The PDK used here is ASAP7 with modified .lib files: the timing, capacitance and power values were changed, while the .lef, .gds and wire RC files are unchanged. All results below are for the modified .lib, and differ from what the original PDK gives.

### src/rtl/opr1_sequencer_if.sv
// Request/strobe bundle between decode logic, the group-1 operate sequencer
// and the AC/rotater/Link datapath.
interface opr1_sequencer_if;
  // Handshake: the master raises start with ir valid while busy is low. The
  // sequencer accepts on that edge, raises busy the next cycle, and pulses done
  // for one cycle at the end. ir must stay stable until done. start while busy
  // is dropped, not queued.
  logic        start;
  logic [11:0] ir;
  logic        iac_carry;
  logic        busy;
  logic        done;
  logic        ac_ck;
  logic        ac_clr;
  logic        ac_cmp;
  logic        ac_inc;
  logic        rot_left;
  logic        rot_right;
  logic        rot_bsw;
  logic        link_ck;
  logic        link_cll;
  logic        link_cml;
  logic        link_set;

  modport master (
    output start, ir, iac_carry,
    input  busy, done, ac_ck, ac_clr, ac_cmp, ac_inc,
           rot_left, rot_right, rot_bsw, link_ck, link_cll, link_cml, link_set
  );

  modport slave (
    input  start, ir, iac_carry,
    output busy, done, ac_ck, ac_clr, ac_cmp, ac_inc,
           rot_left, rot_right, rot_bsw, link_ck, link_cll, link_cml, link_set
  );
endinterface

### src/rtl/opr1_sequencer.sv
// PDP-8 group-1 operate sequencer: steps clear, complement, increment and
// rotate, issuing one-cycle clock enables to the AC, rotater and Link.
module opr1_sequencer (
  input  logic              clk,
  input  logic              reset,
  opr1_sequencer_if.slave   bus,
  output logic [6:0]        state_o
);

  localparam logic [6:0] ST_IDLE = 7'b0000001;
  localparam logic [6:0] ST_CLR  = 7'b0000010;
  localparam logic [6:0] ST_CMP  = 7'b0000100;
  localparam logic [6:0] ST_INC  = 7'b0001000;
  localparam logic [6:0] ST_ROT1 = 7'b0010000;
  localparam logic [6:0] ST_ROT2 = 7'b0100000;
  localparam logic [6:0] ST_DONE = 7'b1000000;

  logic [6:0] state_q, state_d;
  logic [7:0] ir_q, ir_d;
  logic [4:0] en_q;

  // Step enables {ROT2, ROT1, INC, CMP, CLR} from the low 8 instruction bits.
  function automatic logic [4:0] step_en(input logic [7:0] v);
    logic rar, ral, two;
    rar = v[3];
    ral = v[2];
    two = v[1];
    step_en = {two & (rar ^ ral),
               (rar ^ ral) | (two & ~rar & ~ral),
               v[0],
               v[5] | v[4],
               v[7] | v[6]};
  endfunction

  // First enabled step at or after position 'from', else DONE.
  function automatic logic [6:0] next_step(input logic [4:0] en, input int from);
    logic [6:0] r;
    r = ST_DONE;
    for (int i = 4; i >= 0; i--) begin
      if (i >= from && en[i]) r = 7'(1) << (i + 1);
    end
    return r;
  endfunction

  assign en_q    = step_en(ir_q);
  assign state_o = state_q;

  always_ff @(posedge clk) begin
    if (reset) begin
      state_q <= ST_IDLE;
      ir_q    <= '0;
    end else begin
      state_q <= state_d;
      ir_q    <= ir_d;
    end
  end

  always_comb begin
    state_d = state_q;
    ir_d    = ir_q;
    case (state_q)
      ST_IDLE: begin
        if (bus.start) begin
          ir_d = bus.ir[7:0];
          if (bus.ir[11:8] != 4'b1110) state_d = ST_DONE;
          else                         state_d = next_step(step_en(bus.ir[7:0]), 0);
        end
      end
      ST_CLR:  state_d = next_step(en_q, 1);
      ST_CMP:  state_d = next_step(en_q, 2);
      ST_INC:  state_d = next_step(en_q, 3);
      ST_ROT1: state_d = next_step(en_q, 4);
      ST_ROT2: state_d = ST_DONE;
      ST_DONE: state_d = ST_IDLE;
      default: state_d = ST_IDLE;
    endcase
  end

  always_comb begin
    bus.busy      = (state_q != ST_IDLE);
    bus.done      = (state_q == ST_DONE);
    bus.ac_ck     = 1'b0;
    bus.ac_clr    = 1'b0;
    bus.ac_cmp    = 1'b0;
    bus.ac_inc    = 1'b0;
    bus.rot_left  = 1'b0;
    bus.rot_right = 1'b0;
    bus.rot_bsw   = 1'b0;
    bus.link_ck   = 1'b0;
    bus.link_cll  = 1'b0;
    bus.link_cml  = 1'b0;
    bus.link_set  = 1'b0;
    case (state_q)
      ST_CLR: begin
        bus.ac_ck    = ir_q[7];
        bus.ac_clr   = ir_q[7];
        bus.link_ck  = ir_q[6];
        bus.link_cll = ir_q[6];
      end
      ST_CMP: begin
        bus.ac_ck    = ir_q[5];
        bus.ac_cmp   = ir_q[5];
        bus.link_ck  = ir_q[4];
        bus.link_cml = ir_q[4];
      end
      ST_INC: begin
        bus.ac_ck    = 1'b1;
        bus.ac_inc   = 1'b1;
        bus.link_ck  = 1'b1;
        bus.link_cml = bus.iac_carry;
      end
      ST_ROT1, ST_ROT2: begin
        // ROT2 is only entered for RTR/RTL, so it shares the ROT1 decode.
        bus.ac_ck = 1'b1;
        if (ir_q[3] ^ ir_q[2]) begin
          bus.rot_right = ir_q[3];
          bus.rot_left  = ir_q[2];
          bus.link_set  = 1'b1;
          bus.link_ck   = 1'b1;
        end else begin
          bus.rot_bsw = 1'b1;
        end
      end
      default: ;
    endcase
  end

endmodule

### src/flat_wrapper.sv
// flat-port wrapper written by rule: the top's interface ports become plain ports
module opr1_sequencer_flat 
  (clk, reset, state_o, bus_start, bus_ir, bus_iac_carry, bus_busy, bus_done, bus_ac_ck, bus_ac_clr, bus_ac_cmp, bus_ac_inc, bus_rot_left, bus_rot_right, bus_rot_bsw, bus_link_ck, bus_link_cll, bus_link_cml, bus_link_set);
  opr1_sequencer_if bus_i ();
  input  logic clk;
  input  logic reset;
  output logic [6:0] state_o;
  input wire logic [$bits(bus_i.start)-1:0] bus_start;
  input wire logic [$bits(bus_i.ir)-1:0] bus_ir;
  input wire logic [$bits(bus_i.iac_carry)-1:0] bus_iac_carry;
  output wire logic [$bits(bus_i.busy)-1:0] bus_busy;
  output wire logic [$bits(bus_i.done)-1:0] bus_done;
  output wire logic [$bits(bus_i.ac_ck)-1:0] bus_ac_ck;
  output wire logic [$bits(bus_i.ac_clr)-1:0] bus_ac_clr;
  output wire logic [$bits(bus_i.ac_cmp)-1:0] bus_ac_cmp;
  output wire logic [$bits(bus_i.ac_inc)-1:0] bus_ac_inc;
  output wire logic [$bits(bus_i.rot_left)-1:0] bus_rot_left;
  output wire logic [$bits(bus_i.rot_right)-1:0] bus_rot_right;
  output wire logic [$bits(bus_i.rot_bsw)-1:0] bus_rot_bsw;
  output wire logic [$bits(bus_i.link_ck)-1:0] bus_link_ck;
  output wire logic [$bits(bus_i.link_cll)-1:0] bus_link_cll;
  output wire logic [$bits(bus_i.link_cml)-1:0] bus_link_cml;
  output wire logic [$bits(bus_i.link_set)-1:0] bus_link_set;
  assign bus_i.start = bus_start;
  assign bus_i.ir = bus_ir;
  assign bus_i.iac_carry = bus_iac_carry;
  assign bus_busy = bus_i.busy;
  assign bus_done = bus_i.done;
  assign bus_ac_ck = bus_i.ac_ck;
  assign bus_ac_clr = bus_i.ac_clr;
  assign bus_ac_cmp = bus_i.ac_cmp;
  assign bus_ac_inc = bus_i.ac_inc;
  assign bus_rot_left = bus_i.rot_left;
  assign bus_rot_right = bus_i.rot_right;
  assign bus_rot_bsw = bus_i.rot_bsw;
  assign bus_link_ck = bus_i.link_ck;
  assign bus_link_cll = bus_i.link_cll;
  assign bus_link_cml = bus_i.link_cml;
  assign bus_link_set = bus_i.link_set;
  opr1_sequencer u_core (.clk(clk), .reset(reset), .bus(bus_i), .state_o(state_o));
endmodule
### config.mk
export PLATFORM = asap7
export DESIGN_NAME = opr1_sequencer_flat
export DESIGN_NICKNAME = d
export VERILOG_FILES = /design/src/rtl/opr1_sequencer_if.sv /design/src/rtl/opr1_sequencer.sv /design/src/flat_wrapper.sv
export SDC_FILE = /design/constraint.sdc
export NUM_CORES = 1
export LEC_CHECK = 0
export ABC_AREA = 1
export BUFFER_PORTS_ARGS = -buffer_cell BUFx2_ASAP7_75t_R
export CORE_ASPECT_RATIO = 1.1
export CORE_MARGIN = 2
export CORE_UTILIZATION = 45
export CORNER = TC
export DETAILED_ROUTE_END_ITERATION = 16
export PLACE_DENSITY = 0.7
export SLEW_MARGIN = 0
export SYNTH_ARGS = -nofsm -noshare
export SYNTH_HDL_FRONTEND = slang
export SYNTH_SLANG_ARGS = --single-unit
export TC_NLDM_LIB_FILES = /design/modified/asap7sc7p5t_AO_RVT_TT_nldm_211120.lib /design/modified/asap7sc7p5t_INVBUF_RVT_TT_nldm_220122.lib /design/modified/asap7sc7p5t_OA_RVT_TT_nldm_211120.lib /design/modified/asap7sc7p5t_SIMPLE_RVT_TT_nldm_211120.lib /design/modified/asap7sc7p5t_SEQ_RVT_TT_nldm_220123.lib
export TNS_END_PERCENT = 20
### constraint.sdc
# times in ps, capacitances in fF
create_clock -name clk -period 430 [get_ports clk]
set_input_delay 21.5 -clock clk [delete_from_list [all_inputs] [get_ports clk]]
set_output_delay 21.5 -clock clk [all_outputs]
set_load 2 [all_outputs]
### asap7_excerpts/config.mk
# Some lines of asap7/config.mk
# The design's config.mk overrides what is set with ?=.
export DONT_USE_CELLS          = *x1p*_ASAP7* *xp*_ASAP7*
export DONT_USE_CELLS          += SDF* ICG*
export MIN_ROUTING_LAYER       ?= M2
export MIN_CLK_ROUTING_LAYER   ?= M4
export MAX_ROUTING_LAYER       ?= M7
### asap7_excerpts/tech.lef
# Some lines of asap7/lef/asap7_tech_1x_201209.lef
LAYER M1
  TYPE ROUTING ;
  DIRECTION VERTICAL ;
  PITCH 0.036 ;
  WIDTH 0.018 ;
END M1
LAYER M2
  TYPE ROUTING ;
  DIRECTION HORIZONTAL ;
  WIDTH 0.018 ;
  PITCH 0.045 0.036 ;
END M2
LAYER M3
  TYPE ROUTING ;
  DIRECTION VERTICAL ;
  PITCH 0.036 ;
  WIDTH 0.018 ;
END M3
LAYER M4
  TYPE ROUTING ;
  DIRECTION HORIZONTAL ;
  PITCH 0.048 ;
  WIDTH 0.024 ;
END M4
LAYER M5
  TYPE ROUTING ;
  DIRECTION VERTICAL ;
  PITCH 0.048 ;
  WIDTH 0.024 ;
END M5
LAYER M6
  TYPE ROUTING ;
  DIRECTION HORIZONTAL ;
  PITCH 0.064 ;
  WIDTH 0.032 ;
END M6
LAYER M7
  TYPE ROUTING ;
  DIRECTION VERTICAL ;
  PITCH 0.064 ;
  WIDTH 0.032 ;
  TYPE ROUTING ;
  DIRECTION VERTICAL ;
END M7
# Some lines of asap7/lef/asap7sc7p5t_28_R_1x_220121a.lef
SITE asap7sc7p5t
  CLASS CORE ;
  SIZE 0.054 BY 0.270 ;
END asap7sc7p5t
### asap7_excerpts/setRC.tcl
# Some lines of asap7/setRC.tcl
# Resistance in kohm and capacitance in fF, per um of wire. Final timing uses extracted values instead.
set_layer_rc -layer M2 -resistance 4.62311E-02 -capacitance 1.84542E-01
set_layer_rc -layer M3 -resistance 3.63251E-02 -capacitance 1.53955E-01
set_layer_rc -layer M4 -resistance 2.03083E-02 -capacitance 1.89434E-01
set_layer_rc -layer M5 -resistance 1.93005E-02 -capacitance 1.71593E-01
set_layer_rc -layer M6 -resistance 1.18619E-02 -capacitance 1.76146E-01
set_layer_rc -layer M7 -resistance 1.25311E-02 -capacitance 1.47030E-01
set_wire_rc -signal -resistance 3.23151E-02 -capacitance 1.73323E-01
set_wire_rc -clock -resistance 5.13971E-02 -capacitance 1.44549E-01
### asap7_excerpts/modified/cells.lib
/* modified .lib (not the original values) */
/* An excerpt, not the whole library; the values are the modified ones that the flow read. It holds,
   for a selection of cell families, the type with the most total area after synthesis. It also
   covers part of the worst setup path after layout. Some of that path's arcs have their delay
   table, with only the index points near the path's slews and loads. The other tables are samples,
   cut to their first index points. Units and nominal conditions, the same in each file, are given
   once. Other cells, attributes and tables are omitted. */
/* /design/modified/asap7sc7p5t_AO_RVT_TT_nldm_211120.lib (modified) */
library (asap7sc7p5t_AO_RVT_TT_nldm_211120) {
  delay_model : table_lookup;
  capacitive_load_unit (1,ff);
  leakage_power_unit : "1pW";
  time_unit : "1ps";
  voltage_unit : "1V";
  nom_voltage : 0.7;
  lu_table_template (delay_template_7x7_x1) {
    variable_1 : input_net_transition;
    variable_2 : total_output_net_capacitance;
  }
  cell (AO21x1_ASAP7_75t_R) {
    area : 0.08748;
    pin (Y) {
      direction : output;
      function : "(A1 * A2) + (B)";
      timing () {
        related_pin : "A1";
        timing_sense : positive_unate;
        timing_type : combinational;
        cell_fall (delay_template_7x7_x1) {
          index_1 ("40, 80, 160");
          index_2 ("0.72, 1.44, 2.88");
          values ( \
            "29.9196, 33.0527, 38.3962", \
            "37.4254, 40.6912, 46.1233", \
            "47.9508, 51.4268, 57.055" \
          );
        }
      }
    }
    pin (A1) {
      direction : input;
      capacitance : 0.550465;
      rise_capacitance : 0.550465;
      fall_capacitance : 0.542004;
    }
    pin (A2) {
      direction : input;
      capacitance : 0.56432;
      rise_capacitance : 0.56432;
      fall_capacitance : 0.563914;
    }
    pin (B) {
      direction : input;
      capacitance : 0.56503;
      rise_capacitance : 0.558865;
      fall_capacitance : 0.56503;
    }
  }
  cell (AOI21x1_ASAP7_75t_R) {
    area : 0.11664;
    leakage_power () {
      value : 203.134;
    }
    pin (Y) {
      direction : output;
      function : "(!A1 * !B) + (!A2 * !B)";
    }
    pin (A1) {
      direction : input;
      capacitance : 1.10139;
      rise_capacitance : 1.08784;
      fall_capacitance : 1.10139;
    }
    pin (A2) {
      direction : input;
      capacitance : 0.953656;
      rise_capacitance : 0.953656;
      fall_capacitance : 0.95284;
    }
    pin (B) {
      direction : input;
      capacitance : 1.12303;
      rise_capacitance : 1.12303;
      fall_capacitance : 1.12108;
    }
  }
}
/* /design/modified/asap7sc7p5t_INVBUF_RVT_TT_nldm_220122.lib (modified) */
library (asap7sc7p5t_INVBUF_RVT_TT_nldm_211120) {
  lu_table_template (delay_template_7x7_x1) {
    variable_1 : input_net_transition;
    variable_2 : total_output_net_capacitance;
  }
  power_lut_template (power_template_7x7_x1) {
    variable_1 : input_transition_time;
    variable_2 : total_output_net_capacitance;
  }
  cell (BUFx12f_ASAP7_75t_R) {
    area : 0.26244;
    leakage_power () {
      value : 1064.11;
    }
    pin (Y) {
      direction : output;
      function : "A";
    }
    pin (A) {
      direction : input;
      capacitance : 2.22574;
      rise_capacitance : 2.22574;
      fall_capacitance : 2.22434;
    }
  }
  cell (BUFx2_ASAP7_75t_R) {
    area : 0.0729;
    pin (Y) {
      direction : output;
      function : "A";
      timing () {
        related_pin : "A";
        timing_sense : positive_unate;
        timing_type : combinational;
        cell_fall (delay_template_7x7_x1) {
          index_1 ("5, 10");
          index_2 ("1.44, 2.88");
          values ( \
            "13.6671, 15.9231", \
            "14.9142, 17.1863" \
          );
        }
      }
    }
    pin (A) {
      direction : input;
      capacitance : 0.507565;
      rise_capacitance : 0.507565;
      fall_capacitance : 0.507518;
    }
  }
  cell (INVx1_ASAP7_75t_R) {
    area : 0.04374;
    leakage_power () {
      value : 130.455;
    }
    pin (Y) {
      direction : output;
      function : "!A";
      timing () {
        related_pin : "A";
        timing_sense : negative_unate;
        timing_type : combinational;
        cell_rise (delay_template_7x7_x1) {
          index_1 ("5, 10, 20");
          index_2 ("2.88, 5.76, 11.52");
          values ( \
            "11.5259, 19.9619, 36.7714", \
            "12.8115, 21.2661, 38.0667", \
            "15.6618, 24.0186, 40.7309" \
          );
        }
      }
      internal_power () {
        related_pin : "A";
        rise_power (power_template_7x7_x1) {
          index_1 ("5, 10, 20");
          index_2 ("0.72, 1.44");
          values ( \
            "0.165343, 0.16967", \
            "0.158082, 0.162164", \
            "0.155536, 0.158116" \
          );
        }
      }
    }
    pin (A) {
      direction : input;
      capacitance : 0.700519;
      rise_capacitance : 0.700519;
      fall_capacitance : 0.700201;
    }
  }
}
/* /design/modified/asap7sc7p5t_OA_RVT_TT_nldm_211120.lib (modified) */
library (asap7sc7p5t_OA_RVT_TT_nldm_211120) {
  lu_table_template (delay_template_7x7_x1) {
    variable_1 : input_net_transition;
    variable_2 : total_output_net_capacitance;
  }
  cell (OA21x2_ASAP7_75t_R) {
    area : 0.10206;
    leakage_power () {
      value : 375.204;
    }
    pin (Y) {
      direction : output;
      function : "(A1 * B) + (A2 * B)";
      timing () {
        related_pin : "A1";
        timing_sense : positive_unate;
        timing_type : combinational;
        cell_rise (delay_template_7x7_x1) {
          index_1 ("5, 10, 20");
          index_2 ("1.44, 2.88, 5.76");
          values ( \
            "18.09, 21.2529, 26.7426", \
            "19.3944, 22.5551, 28.0381", \
            "22.2334, 25.3462, 30.8387" \
          );
        }
      }
    }
    pin (A1) {
      direction : input;
      capacitance : 0.610152;
      rise_capacitance : 0.601859;
      fall_capacitance : 0.610152;
    }
    pin (A2) {
      direction : input;
      capacitance : 0.64338;
      rise_capacitance : 0.642316;
      fall_capacitance : 0.64338;
    }
    pin (B) {
      direction : input;
      capacitance : 0.629919;
      rise_capacitance : 0.629919;
      fall_capacitance : 0.621622;
    }
  }
}
/* /design/modified/asap7sc7p5t_SIMPLE_RVT_TT_nldm_211120.lib (modified) */
library (asap7sc7p5t_SIMPLE_RVT_TT_nldm_211120) {
  lu_table_template (delay_template_7x7_x1) {
    variable_1 : input_net_transition;
    variable_2 : total_output_net_capacitance;
  }
  power_lut_template (power_template_7x7_x1) {
    variable_1 : input_transition_time;
    variable_2 : total_output_net_capacitance;
  }
  cell (AND2x2_ASAP7_75t_R) {
    area : 0.08748;
    leakage_power () {
      value : 278.602;
    }
    pin (Y) {
      direction : output;
      function : "(A * B)";
      timing () {
        related_pin : "A";
        timing_sense : positive_unate;
        timing_type : combinational;
        cell_rise (delay_template_7x7_x1) {
          index_1 ("5, 10");
          index_2 ("1.44, 2.88, 5.76");
          values ( \
            "18.2481, 21.613, 27.4593", \
            "19.3856, 22.7404, 28.6091" \
          );
        }
      }
    }
    pin (A) {
      direction : input;
      capacitance : 0.565491;
      rise_capacitance : 0.565491;
      fall_capacitance : 0.550021;
    }
    pin (B) {
      direction : input;
      capacitance : 0.615797;
      rise_capacitance : 0.615449;
      fall_capacitance : 0.615797;
    }
  }
  cell (NAND2x1_ASAP7_75t_R) {
    area : 0.08748;
    leakage_power () {
      value : 162.399;
    }
    pin (Y) {
      direction : output;
      function : "(!A) + (!B)";
      timing () {
        related_pin : "B";
        timing_sense : negative_unate;
        timing_type : combinational;
        cell_rise (delay_template_7x7_x1) {
          index_1 ("40, 80, 160");
          index_2 ("0.72, 1.44, 2.88");
          values ( \
            "18.3092, 23.1877, 30.7828", \
            "24.8773, 31.6174, 41.9066", \
            "34.5011, 43.5601, 57.7031" \
          );
        }
      }
    }
    pin (A) {
      direction : input;
      capacitance : 1.31694;
      rise_capacitance : 1.31694;
      fall_capacitance : 1.26878;
    }
    pin (B) {
      direction : input;
      capacitance : 1.31714;
      rise_capacitance : 1.31516;
      fall_capacitance : 1.31714;
    }
  }
  cell (NOR2x1_ASAP7_75t_R) {
    area : 0.08748;
    leakage_power () {
      value : 150.996;
    }
    pin (Y) {
      direction : output;
      function : "(!A * !B)";
      timing () {
        related_pin : "B";
        timing_sense : negative_unate;
        timing_type : combinational;
        cell_fall (delay_template_7x7_x1) {
          index_1 ("20, 40");
          index_2 ("2.88, 5.76, 11.52");
          values ( \
            "13.1122, 19.3373, 31.6925", \
            "17.2948, 24.0199, 36.3451" \
          );
        }
      }
      internal_power () {
        related_pin : "B";
        rise_power (power_template_7x7_x1) {
          index_1 ("5, 10, 20");
          index_2 ("0.72, 1.44, 2.88");
          values ( \
            "0.193869, 0.197668, 0.200399", \
            "0.187722, 0.193569, 0.195191", \
            "0.183502, 0.186617, 0.190079" \
          );
        }
      }
    }
    pin (A) {
      direction : input;
      capacitance : 1.14155;
      rise_capacitance : 1.09867;
      fall_capacitance : 1.14155;
    }
    pin (B) {
      direction : input;
      capacitance : 1.15959;
      rise_capacitance : 1.15959;
      fall_capacitance : 1.15677;
    }
  }
  cell (OR3x1_ASAP7_75t_R) {
    area : 0.08748;
    leakage_power () {
      value : 142.253;
    }
    pin (Y) {
      direction : output;
      function : "(A) + (B) + (C)";
      timing () {
        related_pin : "A";
        timing_sense : positive_unate;
        timing_type : combinational;
        cell_fall (delay_template_7x7_x1) {
          index_1 ("10, 20");
          index_2 ("0.72, 1.44");
          values ( \
            "21.6963, 24.6089", \
            "24.0213, 26.9267" \
          );
        }
      }
    }
    pin (A) {
      direction : input;
      capacitance : 0.780792;
      rise_capacitance : 0.780792;
      fall_capacitance : 0.778024;
    }
    pin (B) {
      direction : input;
      capacitance : 0.730042;
      rise_capacitance : 0.715101;
      fall_capacitance : 0.730042;
    }
    pin (C) {
      direction : input;
      capacitance : 0.730419;
      rise_capacitance : 0.714084;
      fall_capacitance : 0.730419;
    }
  }
  cell (XNOR2x2_ASAP7_75t_R) {
    area : 0.16038;
    leakage_power () {
      value : 347.709;
    }
    pin (Y) {
      direction : output;
      function : "(A * B) + (!A * !B)";
      timing () {
        related_pin : "A";
        timing_sense : positive_unate;
        timing_type : combinational;
        when : "B";
        cell_rise (delay_template_7x7_x1) {
          index_1 ("5, 10");
          index_2 ("1.44, 2.88, 5.76");
          values ( \
            "16.5346, 19.3251, 24.1172", \
            "17.4064, 20.1965, 24.9896" \
          );
        }
      }
    }
    pin (A) {
      direction : input;
      capacitance : 1.00183;
      rise_capacitance : 0.997445;
      fall_capacitance : 1.00183;
    }
    pin (B) {
      direction : input;
      capacitance : 0.968558;
      rise_capacitance : 0.968558;
      fall_capacitance : 0.860843;
    }
  }
}
/* /design/modified/asap7sc7p5t_SEQ_RVT_TT_nldm_220123.lib (modified) */
library (asap7sc7p5t_SEQ_RVT_TT_nldm_220123) {
  lu_table_template (delay_template_7x7) {
    variable_1 : input_net_transition;
    variable_2 : total_output_net_capacitance;
  }
  power_lut_template (passive_power_template_7x1) {
    variable_1 : input_transition_time;
  }
  cell (DFFHQNx1_ASAP7_75t_R) {
    area : 0.2916;
    leakage_power () {
      value : 434.203;
    }
    pin (QN) {
      direction : output;
      function : "IQN";
      timing () {
        related_pin : "CLK";
        timing_sense : non_unate;
        timing_type : rising_edge;
        cell_fall (delay_template_7x7) {
          index_1 ("20, 40, 80");
          index_2 ("1.44, 2.88, 5.76");
          values ( \
            "51.1882, 58.838, 70.2734", \
            "56.3674, 64.0155, 75.4529", \
            "63.485, 71.1373, 82.5817" \
          );
        }
      }
    }
    pin (CLK) {
      direction : input;
      capacitance : 0.541199;
      rise_capacitance : 0.540892;
      fall_capacitance : 0.541199;
      internal_power () {
        when : "(!D * !QN)";
        fall_power (passive_power_template_7x1) {
          index_1 ("5, 10");
          values ( \
            "0.77468, 0.770047" \
          );
        }
      }
    }
    pin (D) {
      direction : input;
      capacitance : 0.637057;
      rise_capacitance : 0.637057;
      fall_capacitance : 0.633505;
    }
    ff (IQN,IQNN) {
      clocked_on : "CLK";
      next_state : "!D";
    }
  }
}
(results with the modified .lib)
The excerpt's cells in the synthesized netlist
{"cell": "DFFHQNx1", "count": 15, "total_area_um2": 4.374}
{"cell": "NOR2x1", "count": 43, "total_area_um2": 3.762}
{"cell": "INVx1", "count": 29, "total_area_um2": 1.268}
{"cell": "AOI21x1", "count": 10, "total_area_um2": 1.166}
{"cell": "OA21x2", "count": 8, "total_area_um2": 0.816}
{"cell": "NAND2x1", "count": 9, "total_area_um2": 0.787}
{"cell": "AND2x2", "count": 5, "total_area_um2": 0.437}
{"cell": "OR3x1", "count": 4, "total_area_um2": 0.350}
{"cell": "AO21x1", "count": 3, "total_area_um2": 0.262}
{"cell": "BUFx12f", "count": 1, "total_area_um2": 0.262}
{"cell": "XNOR2x2", "count": 1, "total_area_um2": 0.160}
{"cell": "other types (14)", "count": 33, "total_area_um2": 4.126}
{"cell": "all cells", "count": 161, "total_area_um2": 17.773}

Slew, load and delay along the final worst setup path
Loads are pin plus wire capacitance. Wire resistance can move a delay away from a plain table lookup.
{"block": "layout_path_start", "kind": "register -> output", "launch_clock_arrival_ps": 31.7}
{"cell": "DFFHQNx1", "pins": "CLK -> QN", "edge_in_out": "rise -> fall", "input_wire_delay_ps": 0.0, "input_slew_ps": 21.9, "load_fF": 4.03, "cell_delay_ps": 63.8}
{"cell": "NAND2x1", "pins": "B -> Y", "edge_in_out": "fall -> rise", "input_wire_delay_ps": 0.2, "input_slew_ps": 40.2, "load_fF": 1.27, "cell_delay_ps": 22.0}
{"cell": "NOR2x1", "pins": "B -> Y", "edge_in_out": "rise -> fall", "input_wire_delay_ps": 0.1, "input_slew_ps": 23.5, "load_fF": 3.29, "cell_delay_ps": 14.6}
{"cell": "INVx1", "pins": "A -> Y", "edge_in_out": "fall -> rise", "input_wire_delay_ps": 0.2, "input_slew_ps": 19.3, "load_fF": 6.73, "cell_delay_ps": 26.4}
{"cell": "NOR2x1", "pins": "A -> Y", "edge_in_out": "rise -> fall", "input_wire_delay_ps": 0.4, "input_slew_ps": 47.7, "load_fF": 7.27, "cell_delay_ps": 29.5}
{"cell": "AO21x1", "pins": "A1 -> Y", "edge_in_out": "fall -> fall", "input_wire_delay_ps": 0.9, "input_slew_ps": 40.9, "load_fF": 0.88, "cell_delay_ps": 30.8}
{"cell": "OR3x1", "pins": "A -> Y", "edge_in_out": "fall -> fall", "input_wire_delay_ps": 0.1, "input_slew_ps": 11.6, "load_fF": 0.70, "cell_delay_ps": 22.0}
{"cell": "BUFx2", "pins": "A -> Y", "edge_in_out": "fall -> fall", "input_wire_delay_ps": 0.1, "input_slew_ps": 9.4, "load_fF": 2.25, "cell_delay_ps": 15.9}
{"block": "layout_path_end", "arrival_time_ps": 259.0, "required_ps": 408.5, "slack_ps": 149.5}

(results with the modified .lib)
==> flow_metrics.env <==
export IMPL_htree_levels=1
export IMPL_gr_usage_all_layers=0.04432
export IMPL_n_antenna_cell=0
export IMPL_p_leak_uw=0.03283
export IMPL_rr_worst_depth=7
export IMPL_max_slew_worst_pin_slew_ps=69.10
export IMPL_path_max_fanout=7
export IMPL_die_y_microns=10.59
export IMPL_fin_skew_ps=2.913
export IMPL_grt_pass1_wl_microns=613
export IMPL_synth_common_cells="43 x NOR2x1, 29 x INVx1, 15 x DFFHQNx1"
export IMPL_grt_use_m3=0.09062
export IMPL_ys_warn_count=1
export IMPL_finalHoldViolCount=0
export IMPL_placed_cells=240
export IMPL_min_path_cells=4
export IMPL_place_congestion=0.5111
export IMPL_synth_adder_area_share=0
export IMPL_fin_setup_tns_ps=0
export IMPL_drcViolationCount=0
export IMPL_insertion_delay_ps=33
export IMPL_fmax_ghz=3.565
export IMPL_endpoint_kind="output port"
export IMPL_top_usage_layer="M3"
export IMPL_synth_top_area_frac=0.2461
export IMPL_synth_xor_xnor_area_share=0.01805
export IMPL_syn_nets=177
export IMPL_post_cts_setup_buffers=0
export IMPL_m4_usage=0.02221
export IMPL_yosys_top_cells_area="DFFHQNx1 25%, NOR2x1 21%, NOR3x1 8.1%, INVx1 7.1%, AOI21x1 6.6%"
export IMPL_m3WireLength_microns=183
export IMPL_yosysSeqAreaShare=0.2461
export IMPL_p_seq_frac=0.361
export IMPL_cts_reportedPaths_clkPinSlew_ps=23
export IMPL_syn_area_sq_um=17.77
export IMPL_wl_per_cell_microns=1.557
export IMPL_min_to="u_core.state_o[2]"
export IMPL_drtIter0Drc=20
export IMPL_hold_buffers=0
export IMPL_min_period_ps=280.5
export IMPL_die_area_sq_um=105.8
export IMPL_numCtsBuffers=3
export IMPL_synth_most_common_cell="NOR2x1"
export IMPL_power_density_mw_per_mm2=12080
export IMPL_r2r_end="u_core.ir_q[1]"
export IMPL_cp_required_ps=409
export IMPL_drtPass1Iterations=2
export IMPL_slew_viol_final=0
export IMPL_cts_sinks=15
export IMPL_slew_headroom=0.7841
export IMPL_wl_microns=380
export IMPL_p_sw_uw=120.0
export IMPL_synthArstFlopShare=0
export IMPL_fill_cells=221
export IMPL_holdCritPathClass="input pin to register"
export IMPL_synth_seq_cells=15
export IMPL_synth_comb_area_leader="simple AND/OR/NAND/NOR gates"
export IMPL_swShare=0.4605
export IMPL_syn_to_final_growth_pct=21.33
export IMPL_r2r_start="u_core.state_o[2]"
export IMPL_post_dp_hpwl_microns=337.6
export IMPL_fin_cells=244
export IMPL_grt_max_degree=17
export IMPL_io_buffers=35
export IMPL_ys_types=25
export IMPL_maxCapViolations=0
export IMPL_fin_util=0.5846
export IMPL_grt_pass1_vias=1357
export IMPL_yosys_area_top_type="DFFHQNx1"
export IMPL_combPwrFrac=0.548
export IMPL_hp_start="bus_start"
export IMPL_synth_ff_type="DFFHQNx1"
export IMPL_vias=1362
export IMPL_core_area_sq_um=36.89
export IMPL_drive_above_1_share=0.3384
export IMPL_path_class="register to output port"
export IMPL_clkPwrFrac=0.091
export IMPL_post_cts_resized=0
export IMPL_clockRootBuffer="BUFx2"
export IMPL_antenna_left=0
export IMPL_avgSynthCellArea_sq_um=0.1104
export IMPL_rsz0062_at_grt="false"
export IMPL_routed_via_density=5.582
export IMPL_cp_start_kind="register"
export IMPL_rows=23
export IMPL_ir_worst_vdd_mv=3.138
export IMPL_routed_wl_m4_microns=31
export IMPL_reg2reg_slack_ps=198
export IMPL_die_x_microns=9.992
export IMPL_fin_crit_sh=0.6523
export IMPL_clk_path_buf_depth=2
export IMPL_synthSimpleGateAreaFrac=0.4446
export IMPL_initial_core_util=0.4818
export IMPL_intPower_uw=140.5
export IMPL_syn_inst=161
export IMPL_cts_tree="built"
export IMPL_boundaryPins=36
export IMPL_grt_util_m2=0.08498
export IMPL_synth_compound_area_frac=0.1756
export IMPL_finalNetCount=215
export IMPL_setup_violations=0
export IMPL_wl_m2_microns=145
export IMPL_grt_overflow_total=0
export IMPL_worstPathArrival_ps=259
export IMPL_status="finished, final reports clean"
==> metal layers <==
layer  part of all wire  vias up
M7                    0        -
M3                 0.48       65
M5                0.050        0
M6                    0        0
M1                    -      571
M4                0.082       22
M2                 0.38      704
==> cell type report <==
class,count,area [sq um],share of cell area
inverters,35,1.677,0.07776
flip-flops and latches,15,4.374,0.2028
multi-input cells,109,11.34,0.5260
repair buffers,35,2.552,0.1183
well taps,46,1.341,0.06220
clock buffers,3,0.2187,0.01014
clock inverters,1,0.05832,0.002705
==> cells in the final DEF (no fill, tap or decap), types with 4 or more instances in the layout <==
| cell type | n |
|---|---|
| OR3x1 | 4 |
| NOR3x1 | 9 |
| AOI21x1 | 10 |
| INVx2 | 5 |
| AND2x2 | 5 |
| NAND2x1 | 9 |
| OA21x2 | 8 |
| INVx1 | 29 |
| DFFHQNx1 | 15 |
| BUFx2 | 38 |
| NOR2x1 | 43 |
==> logic make-up (layout without fill, tap and decap cells) <==
group | Yosys count | after routing
and+or+nand+nor | 79 | 79
buffers and inverters | 37 | 74
AOI/OAI and AO/OA | 28 | 28
DFF | 15 | 15
xor gates and xnor gates | 2 | 2
==> worst max path at each step <==
| stage | startpoint | endpoint | slack, ps | cells past startpoint |
|---|---|---|---|---|
| final | u_core.state_o[5] | bus_link_ck | 149 | 7 |
| after global routing | u_core.state_o[5] | bus_link_ck | 142 | 7 |
| after CTS | u_core.state_o[5] | bus_link_ck | 149 | 7 |
| after detailed placement | u_core.state_o[5] | bus_link_ck | 189 | 7 |
| after global placement | u_core.state_o[5] | bus_link_ck | 192 | 7 |
| after floorplan | u_core.state_o[5] | bus_ac_ck | 207 | 6 |
==> through the flow <==
| step | total power (uW) | hold WS [ps] | worst slack, ps | instance area [sq um] |
|---|---|---|---|---|
| 2_1_floorplan | 223.6 | 33.71 | 207.2 | 17.77 |
| 3_3_place_gp | 237.3 | 50.70 | 191.9 | 21.29 |
| 3_5_place_dp | 240.5 | 52.77 | 189.0 | 21.29 |
| 4_1_cts | 262.3 | 13.44 | 148.9 | 21.56 |
| 5_1_grt | 269.2 | 13.12 | 141.7 | 21.56 |
| 6_report | 260.5 | 13.45 | 149.5 | 21.56 |
==> critical path, stage by stage, from the launching register on <==
cell and delay (ps):
DFFHQNx1 64, NAND2x1 22, NOR2x1 15, INVx1 26, NOR2x1 30, AO21x1 31, OR3x1 22, BUFx2 16
==> state kept, by name (all words and copies together), names as in the netlist <==
signal	count
u_core.state_o	7
u_core.ir_q	8
==> power groups by stage <==
stage               Combinational [uW]  Clock, uW  Sequential [uW]
finish                             143       23.7             94.1
global route                       149       25.3             94.8
floorplan                          128          0             95.8
global placement                   141          0             96.4
detailed placement                 144          0             96.8
CTS                                144       24.1             94.2
No activity file was read; power rests on OpenSTA's default activity.
